<file path="src/rtl/dmem_pkg.sv">
// Shared widths, ownership encoding and byte-to-word address helper for the
// DataMemory arbiter.
package dmem_pkg;

   localparam int unsigned DMEM_ADDR_W = 6;
   localparam int unsigned DMEM_DATA_W = 32;

   typedef enum logic [1:0] {
      IDLE = 2'd0,
      OWN0 = 2'd1,
      OWN1 = 2'd2
   } owner_t;

   function automatic logic [DMEM_ADDR_W-1:0] byte_to_word(input logic [31:0] addr);
      logic unused_bits;
      unused_bits = ^{addr[31:8], addr[1:0]};
      return addr[7:2];
   endfunction

endpackage

</file>
<file path="src/rtl/dmem_rr_select.sv">
// Combinational winner pick: a single requester wins outright; on contention a
// locked owner keeps the slot until its hold budget runs out, else round-robin.
module dmem_rr_select
   import dmem_pkg::*;
#(
   parameter int unsigned MAX_HOLD = 4,
   parameter int unsigned HOLD_W   = 3
) (
   input  logic              req0_i,
   input  logic              req1_i,
   input  logic              lock0_i,
   input  logic              lock1_i,
   input  owner_t            owner_i,
   input  logic              last_i,
   input  logic [HOLD_W-1:0] hold_cnt_i,
   output logic              gnt0_o,
   output logic              gnt1_o
);

   localparam logic [HOLD_W-1:0] MaxHold = HOLD_W'(MAX_HOLD);

   logic owner_locked;

   assign owner_locked = ((owner_i == OWN0) && lock0_i) || ((owner_i == OWN1) && lock1_i);

   always_comb begin
      gnt0_o = req0_i & ~req1_i;
      gnt1_o = req1_i & ~req0_i;
      if (req0_i && req1_i) begin
         if (owner_locked && (hold_cnt_i < MaxHold)) begin
            gnt0_o = (owner_i == OWN0);
            gnt1_o = (owner_i == OWN1);
         end else begin
            // last_i = 1 means port 1 was served last, so port 0 is next
            gnt0_o = last_i;
            gnt1_o = ~last_i;
         end
      end
   end

endmodule

</file>
<file path="src/rtl/dmem_arbiter.sv">
// Two-port round-robin arbiter with bounded locking in front of DataMemory.
// Optional address range checking: define DMEM_ARB_RANGE_CHECK_EN.
module dmem_arbiter
   import dmem_pkg::*;
#(
   parameter int unsigned ADDR_W   = DMEM_ADDR_W,
   parameter int unsigned DATA_W   = DMEM_DATA_W,
   parameter int unsigned MAX_HOLD = 4
) (
   input  logic              Clock,
   input  logic              ResetN,
   input  logic              Req0,
   input  logic              Req1,
   input  logic              We0,
   input  logic              We1,
   input  logic [31:0]       Addr0,
   input  logic [31:0]       Addr1,
   input  logic [DATA_W-1:0] WData0,
   input  logic [DATA_W-1:0] WData1,
   input  logic              Lock0,
   input  logic              Lock1,
   output logic              Gnt0,
   output logic              Gnt1,
   output logic              RValid0,
   output logic              RValid1,
   output logic [DATA_W-1:0] RData0,
   output logic [DATA_W-1:0] RData1,
   output logic              Err0,
   output logic              Err1,
   output logic [ADDR_W-1:0] MemAddress,
   output logic [DATA_W-1:0] WriteData,
   output logic              MemoryRead,
   output logic              MemoryWrite,
   input  logic [DATA_W-1:0] ReadData
);

   localparam int unsigned       HOLD_W  = $clog2(MAX_HOLD + 1);
   localparam logic [HOLD_W-1:0] MaxHold = HOLD_W'(MAX_HOLD);
   localparam logic [HOLD_W-1:0] HoldOne = HOLD_W'(1);

   owner_t            state_q, state_d;
   logic              last_q, last_d;
   logic [HOLD_W-1:0] hold_q, hold_d;
   logic              rvalid0_q, rvalid0_d, rvalid1_q, rvalid1_d;
   logic              err0_q, err0_d, err1_q, err1_d;

   logic              sel0, sel1, grant_any, addr_bad, access;
   logic              sel_we, sel_lock;
   logic [31:0]       sel_addr;

   dmem_rr_select #(
      .MAX_HOLD (MAX_HOLD),
      .HOLD_W   (HOLD_W)
   ) u_select (
      .req0_i     (Req0),
      .req1_i     (Req1),
      .lock0_i    (Lock0),
      .lock1_i    (Lock1),
      .owner_i    (state_q),
      .last_i     (last_q),
      .hold_cnt_i (hold_q),
      .gnt0_o     (sel0),
      .gnt1_o     (sel1)
   );

   assign Gnt0      = sel0 & ResetN;
   assign Gnt1      = sel1 & ResetN;
   assign grant_any = Gnt0 | Gnt1;

   assign sel_we    = Gnt1 ? We1   : We0;
   assign sel_lock  = Gnt1 ? Lock1 : Lock0;
   assign sel_addr  = Gnt1 ? Addr1 : Addr0;

`ifdef DMEM_ARB_RANGE_CHECK_EN
   assign addr_bad = (sel_addr[31:8] != '0) || (sel_addr[1:0] != '0);
`else
   assign addr_bad = 1'b0;
`endif

   assign access      = grant_any & ~addr_bad;
   assign MemAddress  = ADDR_W'(byte_to_word(sel_addr));
   assign WriteData   = Gnt1 ? WData1 : WData0;
   assign MemoryWrite = access & sel_we;
   assign MemoryRead  = access & ~sel_we;

   always_comb begin
      state_d   = IDLE;
      last_d    = last_q;
      hold_d    = '0;
      rvalid0_d = Gnt0 & ~We0 & ~addr_bad;
      rvalid1_d = Gnt1 & ~We1 & ~addr_bad;
      err0_d    = Gnt0 & addr_bad;
      err1_d    = Gnt1 & addr_bad;
      if (grant_any) begin
         state_d = Gnt1 ? OWN1 : OWN0;
         last_d  = Gnt1;
         // Hold budget only accrues while the winner keeps Lock asserted
         if (sel_lock) begin
            if (state_d != state_q) begin
               hold_d = HoldOne;
            end else if (hold_q < MaxHold) begin
               hold_d = hold_q + HoldOne;
            end else begin
               hold_d = hold_q;
            end
         end
      end
   end

   always_ff @(posedge Clock or negedge ResetN) begin
      if (!ResetN) begin
         state_q   <= IDLE;
         last_q    <= 1'b1;
         hold_q    <= '0;
         rvalid0_q <= 1'b0;
         rvalid1_q <= 1'b0;
         err0_q    <= 1'b0;
         err1_q    <= 1'b0;
      end else begin
         state_q   <= state_d;
         last_q    <= last_d;
         hold_q    <= hold_d;
         rvalid0_q <= rvalid0_d;
         rvalid1_q <= rvalid1_d;
         err0_q    <= err0_d;
         err1_q    <= err1_d;
      end
   end

   assign RValid0 = rvalid0_q;
   assign RValid1 = rvalid1_q;
   assign RData0  = rvalid0_q ? ReadData : '0;
   assign RData1  = rvalid1_q ? ReadData : '0;
   assign Err0    = err0_q;
   assign Err1    = err1_q;

endmodule

</file>
<file path="config.mk">
export PLATFORM = ihp-sg13g2
export DESIGN_NAME = dmem_arbiter
export DESIGN_NICKNAME = d
export VERILOG_FILES = /design/src/rtl/dmem_pkg.sv /design/src/rtl/dmem_rr_select.sv /design/src/rtl/dmem_arbiter.sv
export SDC_FILE = /design/constraint.sdc
export NUM_CORES = 1
export LEC_CHECK = 0
export ABC_AREA = 1
export CAP_MARGIN = 20
export CORE_UTILIZATION = 45
export DETAILED_ROUTE_END_ITERATION = 8
export DONT_BUFFER_PORTS = 1
export PLACE_DENSITY_LB_ADDON = 0.15
export SLEW_MARGIN = 20
export SYNTH_ARGS = -nofsm -noshare
export SYNTH_HDL_FRONTEND = slang
export SYNTH_SLANG_ARGS = --single-unit
</file>
<file path="constraint.sdc">
create_clock -name Clock -period 3.4 [get_ports Clock]
set_input_delay 0.68 -clock Clock [delete_from_list [all_inputs] [get_ports Clock]]
set_output_delay 0.68 -clock Clock [all_outputs]
set_load 0.01 [all_outputs]
</file>
* After elaboration in Yosys (flattened, before gate mapping)
Cells that the tools add are included.
** Storage, ports and cells
- Register bits after elaboration :: 8
- Latch bits :: 0
- RAM bits :: 0
- Bits in read-only memories :: 0
- Bits of input ports :: 168
- Word-level logic and storage cells :: 47
- Memories :: 0
** Cells by class
- Add/sub/neg operators :: 1
- Multipliers :: 0
- Divide/modulo/power cells :: 0
- Order comparisons :: 1
- Eq/ne operators :: 4
- Shift operators :: 0
- Multiplexer cells :: 16
- Bitwise logic cells :: 15
- Reductions and logical operators :: 5
** Operators by type and width (count)
- 32-bit two-way mux :: 3
- 3-bit two-way mux :: 4
- 1-bit bitwise AND :: 8
- 8-bit two-way mux :: 1
- 1-bit two-way mux :: 6
- 1-bit inverter :: 6
- 1-bit logical AND :: 4
- 2-bit two-way mux :: 2
- 4-bit by 2-bit inequality test with 1-bit output, second input constant :: 1
- 3-bit by 1-bit adder with 3-bit output, second input constant :: 1
- 3-bit < comparator, second input constant :: 1
- 2-bit by 1-bit == test with 1-bit output, second input constant :: 1
- 2-bit == test, second input constant :: 1
- 2-bit inequality test :: 1
- 1-bit logical OR :: 1
- 1-bit OR :: 1

* Longest topological paths before layout
Gate-level depths: netlist (run 1).
- Depth after elaboration :: 12
- Depth in mapped cells :: 11

* By module
Synthesis (run 1) repeated with hierarchy kept, for this count alone.
** Unflattened totals
- Cells, all modules :: 235
- Area total of the unflattened synthesis :: 2434.9 um^2
** Modules (own cells, without submodules)
- dmem_arbiter :: instances 1, cells an instance 223, area each 2322.4 um^2, seq. area each 391.9 um^2
- dmem_rr_select :: instances 1, cells an instance 12, area each 112.5 um^2, seq. area each 0.0 um^2

* Worst setup path after synthesis (run 1)
No wires, ideal clock.
- Path kind :: input-to-output
- From :: input port Lock1
- To :: output port MemAddress[2]
- Data arrival time :: 1.420 ns
- Data required time :: 2.720 ns
- Path slack :: 1.300 ns
- Stages :: 8
- Buffers on the path :: 1
- Cells stage by stage :: nand3_1 nand2_1 nand2_1 nand2_1 nand3_1 nand2_2 buf_2 mux2_1
** On the way
- Cells in the longest elaborated chain, start to end :: 7
** RTL lines
- from (decl) :: line dmem_arbiter.sv:21 : input logic Lock1,
- 1-bit logical AND :: line dmem_rr_select.sv:24 : assign owner_locked = ((owner_i == OWN0) && lock0_i) || ((owner_i == OWN1) && lock1_i);
- 1-bit logical OR :: line dmem_rr_select.sv:24
- 1-bit logical AND :: line dmem_rr_select.sv:30 : if (owner_locked && (hold_cnt_i < MaxHold)) begin
- 1-bit two-way mux :: line dmem_rr_select.sv:30
- 1-bit two-way mux :: line dmem_rr_select.sv:29 : if (req0_i && req1_i) begin
- 1-bit bitwise AND :: line dmem_arbiter.sv:67 : assign Gnt1 = sel1 & ResetN;
- 8-bit two-way mux :: line dmem_arbiter.sv:72 : assign sel_addr = Gnt1 ? Addr1 : Addr0;
- to (decl) :: line dmem_arbiter.sv:30 : output logic [ADDR_W-1:0] MemAddress,
Every way passes these cells.

* Worst setup path after layout (run 1)
- From :: input port Lock0
- To :: output port WriteData[25]
** On the way
- Cells in the longest elaborated chain, start to end :: 7
** RTL lines
- from (decl) :: line dmem_arbiter.sv:20 : input logic Lock0,
- 1-bit logical AND :: line dmem_rr_select.sv:24
- 1-bit logical OR :: line dmem_rr_select.sv:24
- 1-bit logical AND :: line dmem_rr_select.sv:30
- 1-bit two-way mux :: line dmem_rr_select.sv:30
- 1-bit two-way mux :: line dmem_rr_select.sv:29
- 1-bit bitwise AND :: line dmem_arbiter.sv:67
- 32-bit two-way mux :: line dmem_arbiter.sv:82 : assign WriteData = Gnt1 ? WData1 : WData0;
- to (decl) :: line dmem_arbiter.sv:31 : output logic [DATA_W-1:0] WriteData,
Every way passes these cells.

==> flow_metrics.env, run 1 <==
export IMPL_avgRoutedWirePerCell_um=38.4
export IMPL_cp_common_cell="nand2_1"
export IMPL_place_area_um2=2360
export IMPL_hold_start="last_q"
export IMPL_die_y_um=107
export IMPL_drt_metal2_wl_um=4130
export IMPL_insertion_delay_ps=160
export IMPL_cellLeakagePower_nw=165
export IMPL_r2r_end="last_q"
export IMPL_final_cells=235
export IMPL_finalSetupTns_ps=0
export IMPL_ys_ff_latch=8
export IMPL_yosys_warnings=1
export IMPL_postRouteAntennaNets=0
export IMPL_synth_top_flop_cell="dfrbpq_1"
export IMPL_cts_tree="done"
export IMPL_detail_route_wirelength_um=9020
export IMPL_taps=0
export IMPL_cts_setup_buffers=0
export IMPL_metal4WireLength_um=89
export IMPL_holdPathEnd="last_q"
export IMPL_crit_path_top_delay_cell="mux2_1"
export IMPL_first_global_vias=1354
export IMPL_crit_buf_inv=4
export IMPL_ios=278
export IMPL_yosysMostFrequentCell="nand2_1"
export IMPL_ctsHoldBuffers=0
export IMPL_synth_top_area_share_pct=29.2
export IMPL_synthToLayoutAreaGrowth_pct=1.77
export IMPL_cts_root_buf="buf_4"
export IMPL_worstPathArrival_ps=2090
export IMPL_whs_path_depth=1
export IMPL_run_status="complete, no violations"
export IMPL_final_util_pct=49.0
export IMPL_yosysSeqAreaShare_pct=16.6
export IMPL_track_usage_pct=9.95
export IMPL_first_pass_iters=4
export IMPL_vias_per_cell=5.58
export IMPL_dr_total_vias=1312
export IMPL_final_area_um2=2400
export IMPL_gp_congestion=0.825
export IMPL_gr_total_overflow=0
export IMPL_dp_cells=232
export IMPL_antenna_found_initial=0
export IMPL_drt_iter0_drc=75
export IMPL_ir_drop_mv=1.15
export IMPL_ff2ff_path_depth=10
export IMPL_cts_buffer_depth=2
export IMPL_die_w_um=107
export IMPL_r2r_start="state_q[0]"
export IMPL_maxSlewHeadroom_pct=90.5
export IMPL_htree_num_levels=1
export IMPL_crit_chain="nand3_1 > nand2_1 > nand2_1 > nand2_1 > nand3_1 > nand2_2 > buf_2 > buf_2 > buf_1 > buf_1 > mux2_1"
export IMPL_fin_skew_ps=0.249
export IMPL_drc=0
export IMPL_nets=405
export IMPL_cts_sinks=8
export IMPL_worst_slew_pin_slew_ps=238
export IMPL_maxCapViolCount=0
export IMPL_setup_violations=0
export IMPL_start_util_pct=48.1
export IMPL_rsz0062_at_grt="false"
export IMPL_port_buffers=0
export IMPL_drv_fanout=0
export IMPL_synthCells=231
export IMPL_grt_max_degree=11
export IMPL_max_stage_delay_ps=250
export IMPL_start_kind="input port"
export IMPL_hold_class="flop to flop"
export IMPL_r2r_slack_ps=1950
export IMPL_hold_viol=0
export IMPL_layout_min_cycle_time_ps=2770
export IMPL_drive_above_1_share_pct=2.98
export IMPL_worstSetupEndpointType="primary output"
export IMPL_place_hpwl_um=8370
export IMPL_route_metal3_wl_um=4800
export IMPL_nFillCells=298
export IMPL_synth_cell_types=20
export IMPL_die_area_um2=11500
export IMPL_ys_top_cells_by_area="mux2_1 (29%), nand2_1 (22%), dfrbpq_1 (17%), inv_1 (17%), buf_1 (3.1%)"
export IMPL_critical_path_required_ps=2720
export IMPL_crit_fanout=8
export IMPL_num_rows=18
export IMPL_synth_common_cells="nand2_1 (73), inv_1 (72), mux2_1 (38)"
export IMPL_core_area_um2=4900
export IMPL_fmax_ghz=0.360
export IMPL_power_density_nw_per_um2=117
export IMPL_path_clk_slew_ps=30
export IMPL_syn_avg_cell_area_um2=10.2
export IMPL_worstSetupPathType="input port to primary output"
export IMPL_slew_viol_final=0
export IMPL_crit_family="buffers and inverters"
export IMPL_diodes=0
export IMPL_cts_resized=0
export IMPL_synth_cell_area_um2=2360
export IMPL_synth_top_area_cell="mux2_1"
export IMPL_cts_buffers=3
export IMPL_grt_first_pass_wirelength_um=11900
export IMPL_post_route_period_util_pct=81.6
[kinds of logic (layout without fill, tap and decap cells)]
group / after synthesis / count (layout) / share of synthesized area (%)
AOI/OAI and AO/OA: 4 / 4 / 1.69
xor gates and xnor gates: 2 / 2 / 1.23
buffers and inverters: 87 / 90 / 21.8
DFF: 8 / 8 / 16.6
muxes: 38 / 38 / 29.2
other: 1 / 2 / 0.308
and+or+nand+nor: 91 / 91 / 29.2
[how the worst max path moves through the flow]
stage,from,depth (start not counted),end
floorplan,Lock1,8,MemAddress[2]
global placement,Lock1,11,WriteData[25]
detailed placement,Lock0,11,WriteData[25]
CTS,Lock0,11,WriteData[25]
global route,Lock0,11,WriteData[25]
finish,Lock0,11,WriteData[25]
[state kept, by name, indices dropped and copies added, names as in the netlist]
register	flops
hold_q	3
RValid1	1
RValid0	1
last_q	1
state_q	2
[final cells by class]
cell class	count	area (µm²)	share of cell area, %
Timing Repair Buffer	14	105	4.38
Tie cell	2	14.5	0.605
Sequential cell	8	392	16.3
Inverter	73	399	16.6
Multi-Input combinational cell	135	1450	60.2
Clock buffer	3	43.5	1.81
[report_power, final]
part           total (mW)  switching (mW)  internal (mW)
clock network      0.0520          0.0197         0.0322
logic              0.0923          0.0550         0.0372
registers           0.136         0.00294          0.133
total               0.280          0.0777          0.202
[stage by stage]
stage	setup WS, ps	hold WS, ps	power, mW
after floorplan	1300	290	0.213
after global placement	706	306	0.229
after detailed placement	663	306	0.229
after CTS	649	316	0.282
after global routing	541	335	0.293
final	626	314	0.280
[cell usage in the layout, fill, tap and decap left out]
| cell type | synthesis | routed |
|---|---|---|
| nand2_1 | 73 | 73 |
| inv_1 | 72 | 72 |
| mux2_1 | 38 | 38 |
| buf_1 | 10 | 12 |
| dfrbpq_1 | 8 | 8 |
| nand3_1 | 6 | 6 |
| nor2_1 | 6 | 6 |
| nor3_1 | 3 | 3 |
| buf_4 | 1 | 3 |
| a21oi_1 | 2 | 2 |
| tielo | 1 | 2 |
| buf_2 | 3 | 2 |
| inv_2 | 1 | 1 |
| nand2_2 | 1 | 1 |
| o21ai_1 | 1 | 1 |
| and2_1 | 1 | 1 |
| xnor2_1 | 1 | 1 |
| nand3b_1 | 1 | 1 |
| a21o_1 | 1 | 1 |
| xor2_1 | 1 | 1 |
[per-layer routing]
| layer | GRT usage, % | vias to the layer above | part of all wire (%) |
|---|---|---|---|
| Metal2 | 22.1 | 614 | 46 |
| Metal1 | - | 673 | - |
| Metal5 | 0 | - | 0 |
| Metal3 | 18.1 | 25 | 53 |
| Metal4 | 0 | 0 | 0.99 |
Note: power is estimated with default switching activity, not from simulation.
==> run 2: changes to the inputs <==
clock period = 2.3 ns   (was 3.4 ns; I/O delays follow)
==> flow_metrics.env, run 2 (same netlist as run 1, synthesis figures left out) <==
export IMPL_run_status="complete, no violations"
export IMPL_synthToLayoutAreaGrowth_pct=4.62
export IMPL_top_regs="hold_q (3), state_q (2)"
export IMPL_largest_reg_flops=3
export IMPL_r2r_end="RValid0"
export IMPL_cts_buffer_depth=2
export IMPL_worstPathArrival_ps=1680
export IMPL_nets=408
export IMPL_postRouteAntennaNets=0
export IMPL_first_pass_iters=4
export IMPL_cellLeakagePower_nw=159
export IMPL_finalSetupTns_ps=0
export IMPL_power_density_nw_per_um2=171
export IMPL_fmax_ghz=0.467
export IMPL_slew_viol_final=0
export IMPL_die_y_um=107
export IMPL_diodes=0
export IMPL_detail_route_wirelength_um=9010
export IMPL_start_kind="input port"
export IMPL_setup_violations=0
export IMPL_first_global_vias=1360
export IMPL_cts_buffers=3
export IMPL_core_area_um2=4900
export IMPL_whs_path_depth=1
export IMPL_fin_total_pwr_mw=0.422
export IMPL_path_clk_slew_ps=30
export IMPL_multi_input_area_um2=1450
export IMPL_worstSetupEndpointType="primary output"
export IMPL_maxSlewHeadroom_pct=90.7
export IMPL_cts_root_buf="buf_4"
export IMPL_port_buffers=0
export IMPL_drive_above_1_share_pct=3.36
export IMPL_track_usage_pct=10.2
export IMPL_regArea_um2=392
export IMPL_crit_fanout=8
export IMPL_taps=0
export IMPL_drv_fanout=0
export IMPL_htree_num_levels=1
export IMPL_insertion_delay_ps=160
export IMPL_die_w_um=107
export IMPL_worstSetupPathType="input port to primary output"
export IMPL_gp_congestion=0.829
export IMPL_max_stage_delay_ps=230
export IMPL_layout_min_cycle_time_ps=2140
export IMPL_whs_ps=313
export IMPL_ir_drop_mv=1.81
export IMPL_die_area_um2=11500
export IMPL_r2r_start="state_q[0]"
export IMPL_post_route_period_util_pct=93.0
export IMPL_ios=278
export IMPL_dr_total_vias=1293
export IMPL_cts_setup_buffers=0
export IMPL_cts_sinks=8
export IMPL_cts_tree="done"
export IMPL_top_register="hold_q"
export IMPL_nFillCells=317
export IMPL_rsz0062_at_grt="false"
export IMPL_num_rows=18
export IMPL_crit_path_start="Lock1"
export IMPL_mostFrequentLayoutCell="nand2_1"
export IMPL_start_util_pct=48.1
export IMPL_crit_buf_inv=3
export IMPL_crit_path_top_delay_cell="buf_1"
export IMPL_place_hpwl_um=8410
export IMPL_r2r_slack_ps=710
export IMPL_hold_class="flop to flop"
export IMPL_worst_slew_pin_slew_ps=234
export IMPL_drt_iter0_drc=36
export IMPL_ctsHoldBuffers=0
export IMPL_worst_path_stages=10
export IMPL_drc=0
export IMPL_grt_max_degree=11
export IMPL_crit_end="WriteData[4]"
export IMPL_crit_chain="nand3_1 > nand2_1 > nand2_1 > nand2_1 > nand3_1 > nand2_2 > buf_1 > buf_1 > buf_1 > mux2_1"
export IMPL_hold_viol=0
export IMPL_crit_family="buffers and inverters"
export IMPL_vias_per_cell=5.43
export IMPL_mostFrequentLayoutCells="nand2_1 (73), inv_1 (72), mux2_1 (38), buf_1 (14), dfrbpq_1 (8)"
export IMPL_gr_total_overflow=0
export IMPL_fin_skew_ps=1.87
export IMPL_antenna_found_initial=0
export IMPL_avgRoutedWirePerCell_um=37.8
export IMPL_grt_first_pass_wirelength_um=12100
export IMPL_critical_path_required_ps=1840
export IMPL_ff2ff_path_depth=12
export IMPL_maxCapViolCount=0
export IMPL_cts_resized=0
run 2: cell types whose count changed in the layout (fill, tap and decap cells not counted):
cell,delta
buf_8,+3
buf_1,+2
buf_2,-2
run 2: worst reg2reg max path, stage by stage, from the launching register on:
cell and delay [ps]:
dfrbpq_1 200, inv_1 40, nand3_1 80, nand2_1 70
nand2_1 50, nand2_1 40, nand3_1 130, nand2_2 90
buf_1 190, buf_1 230, inv_1 80, buf_1 120
nor3_1 130
run 2: final cells by class:
class                   count  area share (%)
clock buffers               3            1.76
inverters                  73            16.2
multi-input cells         135            58.6
flip-flops and latches      8            15.9
tie cells                   2           0.588
repair buffers             17            6.99
run 2: routing by layer:
layer / track usage (%) / routed length (µm)
Metal5: 0 / 0
Metal4: 0 / 102
Metal2: 22.8 / 4120
Metal3: 18.3 / 4790
run 2: power by group:
group | switching, mW | total, mW | internal (mW)
clock network | 0.0303 | 0.0780 | 0.0476
registers | 0.00415 | 0.201 | 0.197
logic | 0.0821 | 0.143 | 0.0608
run 2: how the worst min path moves through the flow:
| stage | end | slack (ps) | from |
|---|---|---|---|
| final | last_q | 310 | last_q |
| after global routing | last_q | 330 | last_q |
| after CTS | last_q | 320 | last_q |
| after detailed placement | last_q | 310 | last_q |
| after global placement | last_q | 300 | last_q |
| after floorplan | hold_q[2] | 290 | hold_q[2] |
run 2: metrics by stage:
step                      utilization, %  std cells  instance area, µm²  worst slack (ps)
after floorplan                        -        232                2370               640
after global placement              49.5        235                2420               221
after detailed placement            49.5        235                2420               188
after CTS                           50.4        238                2470               172
after global routing                50.4        238                2470              31.4
final                               50.4        238                2470               161
==> run 3: changes to the inputs <==
CORE_ASPECT_RATIO = 0.8   (was unset)
SLEW_MARGIN = 10   (was 20)
==> flow_metrics.env, run 3 (same netlist as run 1, synthesis figures left out) <==
export IMPL_start_kind="input port"
export IMPL_place_hpwl_um=8090
export IMPL_die_y_um=99.8
export IMPL_first_pass_iters=4
export IMPL_rsz0062_at_grt="false"
export IMPL_cts_sinks=8
export IMPL_ir_drop_mv=3.27
export IMPL_cts_setup_buffers=0
export IMPL_nets=407
export IMPL_power_density_nw_per_um2=172
export IMPL_drive_above_1_share_pct=3.38
export IMPL_maxSlewHeadroom_pct=90.9
export IMPL_top_register="hold_q"
export IMPL_port_buffers=0
export IMPL_vias_per_cell=5.43
export IMPL_insertion_delay_ps=160
export IMPL_worstSetupPathType="input port to primary output"
export IMPL_taps=0
export IMPL_maxCapViolCount=0
export IMPL_final_util_pct=49.6
export IMPL_whs_ps=316
export IMPL_top_regs="hold_q (3), state_q (2)"
export IMPL_gr_total_overflow=0
export IMPL_run_status="complete, no violations"
export IMPL_sw_frac_of_total_pct=27.9
export IMPL_pwr_share_comb_pct=33.2
export IMPL_dr_total_vias=1287
export IMPL_cts_resized=0
export IMPL_diodes=0
export IMPL_drc=0
export IMPL_cts_buffer_depth=2
export IMPL_cts_tree="done"
export IMPL_mostFrequentLayoutCell="nand2_1"
export IMPL_p_clk_share_pct=18.3
export IMPL_path_clk_slew_ps=30
export IMPL_slew_viol_final=0
export IMPL_avgRoutedWirePerCell_um=36.6
export IMPL_hold_viol=0
export IMPL_ff2ff_path_depth=11
export IMPL_cts_buffers=3
export IMPL_ctsHoldBuffers=0
export IMPL_post_route_period_util_pct=84.7
export IMPL_fin_skew_ps=2.49
export IMPL_largest_reg_flops=3
export IMPL_critical_path_required_ps=1840
export IMPL_grt_first_pass_wirelength_um=11700
export IMPL_hold_class="flop to flop"
export IMPL_htree_num_levels=1
export IMPL_worstPathArrival_ps=1490
export IMPL_core_area_um2=4880
export IMPL_p_int_mw=0.300
export IMPL_layout_min_cycle_time_ps=1950
export IMPL_mostFrequentLayoutCells="nand2_1 (73), inv_1 (72), mux2_1 (38), buf_1 (13), dfrbpq_1 (8)"
export IMPL_whs_path_depth=1
export IMPL_p_sw_mw=0.116
export IMPL_ios=278
export IMPL_antenna_found_initial=0
export IMPL_track_usage_pct=9.68
export IMPL_worst_slew_pin_slew_ps=228
export IMPL_cellLeakagePower_nw=156
export IMPL_drv_fanout=0
export IMPL_die_area_um2=11600
export IMPL_worstSetupEndpointType="primary output"
export IMPL_gp_congestion=0.702
export IMPL_fmax_ghz=0.514
export IMPL_num_rows=16
export IMPL_cts_root_buf="buf_4"
export IMPL_setup_violations=0
export IMPL_grt_max_degree=11
export IMPL_drt_iter0_drc=68
export IMPL_finalSetupTns_ps=0
export IMPL_start_util_pct=48.4
export IMPL_synthToLayoutAreaGrowth_pct=2.46
export IMPL_postRouteAntennaNets=0
export IMPL_detail_route_wirelength_um=8670
export IMPL_p_seq_share_pct=48.5
export IMPL_first_global_vias=1332
export IMPL_die_w_um=116
export IMPL_crit_fanout=8
run 3: cell types whose count changed in the layout (fill, tap and decap cells not counted):
cell	before	now
buf_2	0	3
buf_8	3	0
buf_1	14	13
run 3: power by group through the flow:
stage / clock, mW / combinational (mW) / sequential, mW
2_1_floorplan: 0 / 0.114 / 0.201
3_3_place_gp: 0 / 0.140 / 0.204
3_5_place_dp: 0 / 0.139 / 0.204
4_1_cts: 0.0771 / 0.140 / 0.202
5_1_grt: 0.0828 / 0.151 / 0.203
6_report: 0.0762 / 0.138 / 0.202
run 3: layer usage:
metal | vias to the layer above | global-route usage [%] | wire length (µm)
Metal1 | 677 | - | -
Metal3 | 20 | 16.5 | 4230
Metal5 | - | 0 | 0
Metal2 | 590 | 23.3 | 4370
Metal4 | 0 | 0 | 67
run 3: area by class of cell:
type                    instances  area [µm²]
inverters                      73         399
tie cells                       2        14.5
multi-input cells             135        1450
fillers                       321        2460
clock buffers                   3        43.5
repair buffers                 16         122
flip-flops and latches          8         392
run 3: worst paths after layout:
kind	start	endpoint	slack, ps
setup / recovery	Lock1	WriteData[25]	350
min in group asynchronous	ResetN	RValid1	390
max in group asynchronous	ResetN	state_q[1]	1890
setup reg to reg	state_q[0]	last_q	820
hold reg to reg	last_q	last_q	320
hold / removal	last_q	last_q	320
run 3: critical path, stage by stage:
cell and delay (ps):
nand3_1 60, nand2_1 60, nand2_1 50, nand2_1 40, nand3_1 120, nand2_2 110, buf_2 160, buf_1 190
mux2_1 230
run 3: metrics by stage:
| stage | instance area, µm² | power, mW | instances | setup slack (ps) |
|---|---|---|---|---|
| floorplan | 2370 | 0.315 | 232 | 640 |
| global placement | 2370 | 0.344 | 234 | 356 |
| detailed placement | 2370 | 0.343 | 234 | 349 |
| CTS | 2420 | 0.420 | 237 | 334 |
| global route | 2420 | 0.437 | 237 | 195 |
| finish | 2420 | 0.416 | 237 | 353 |
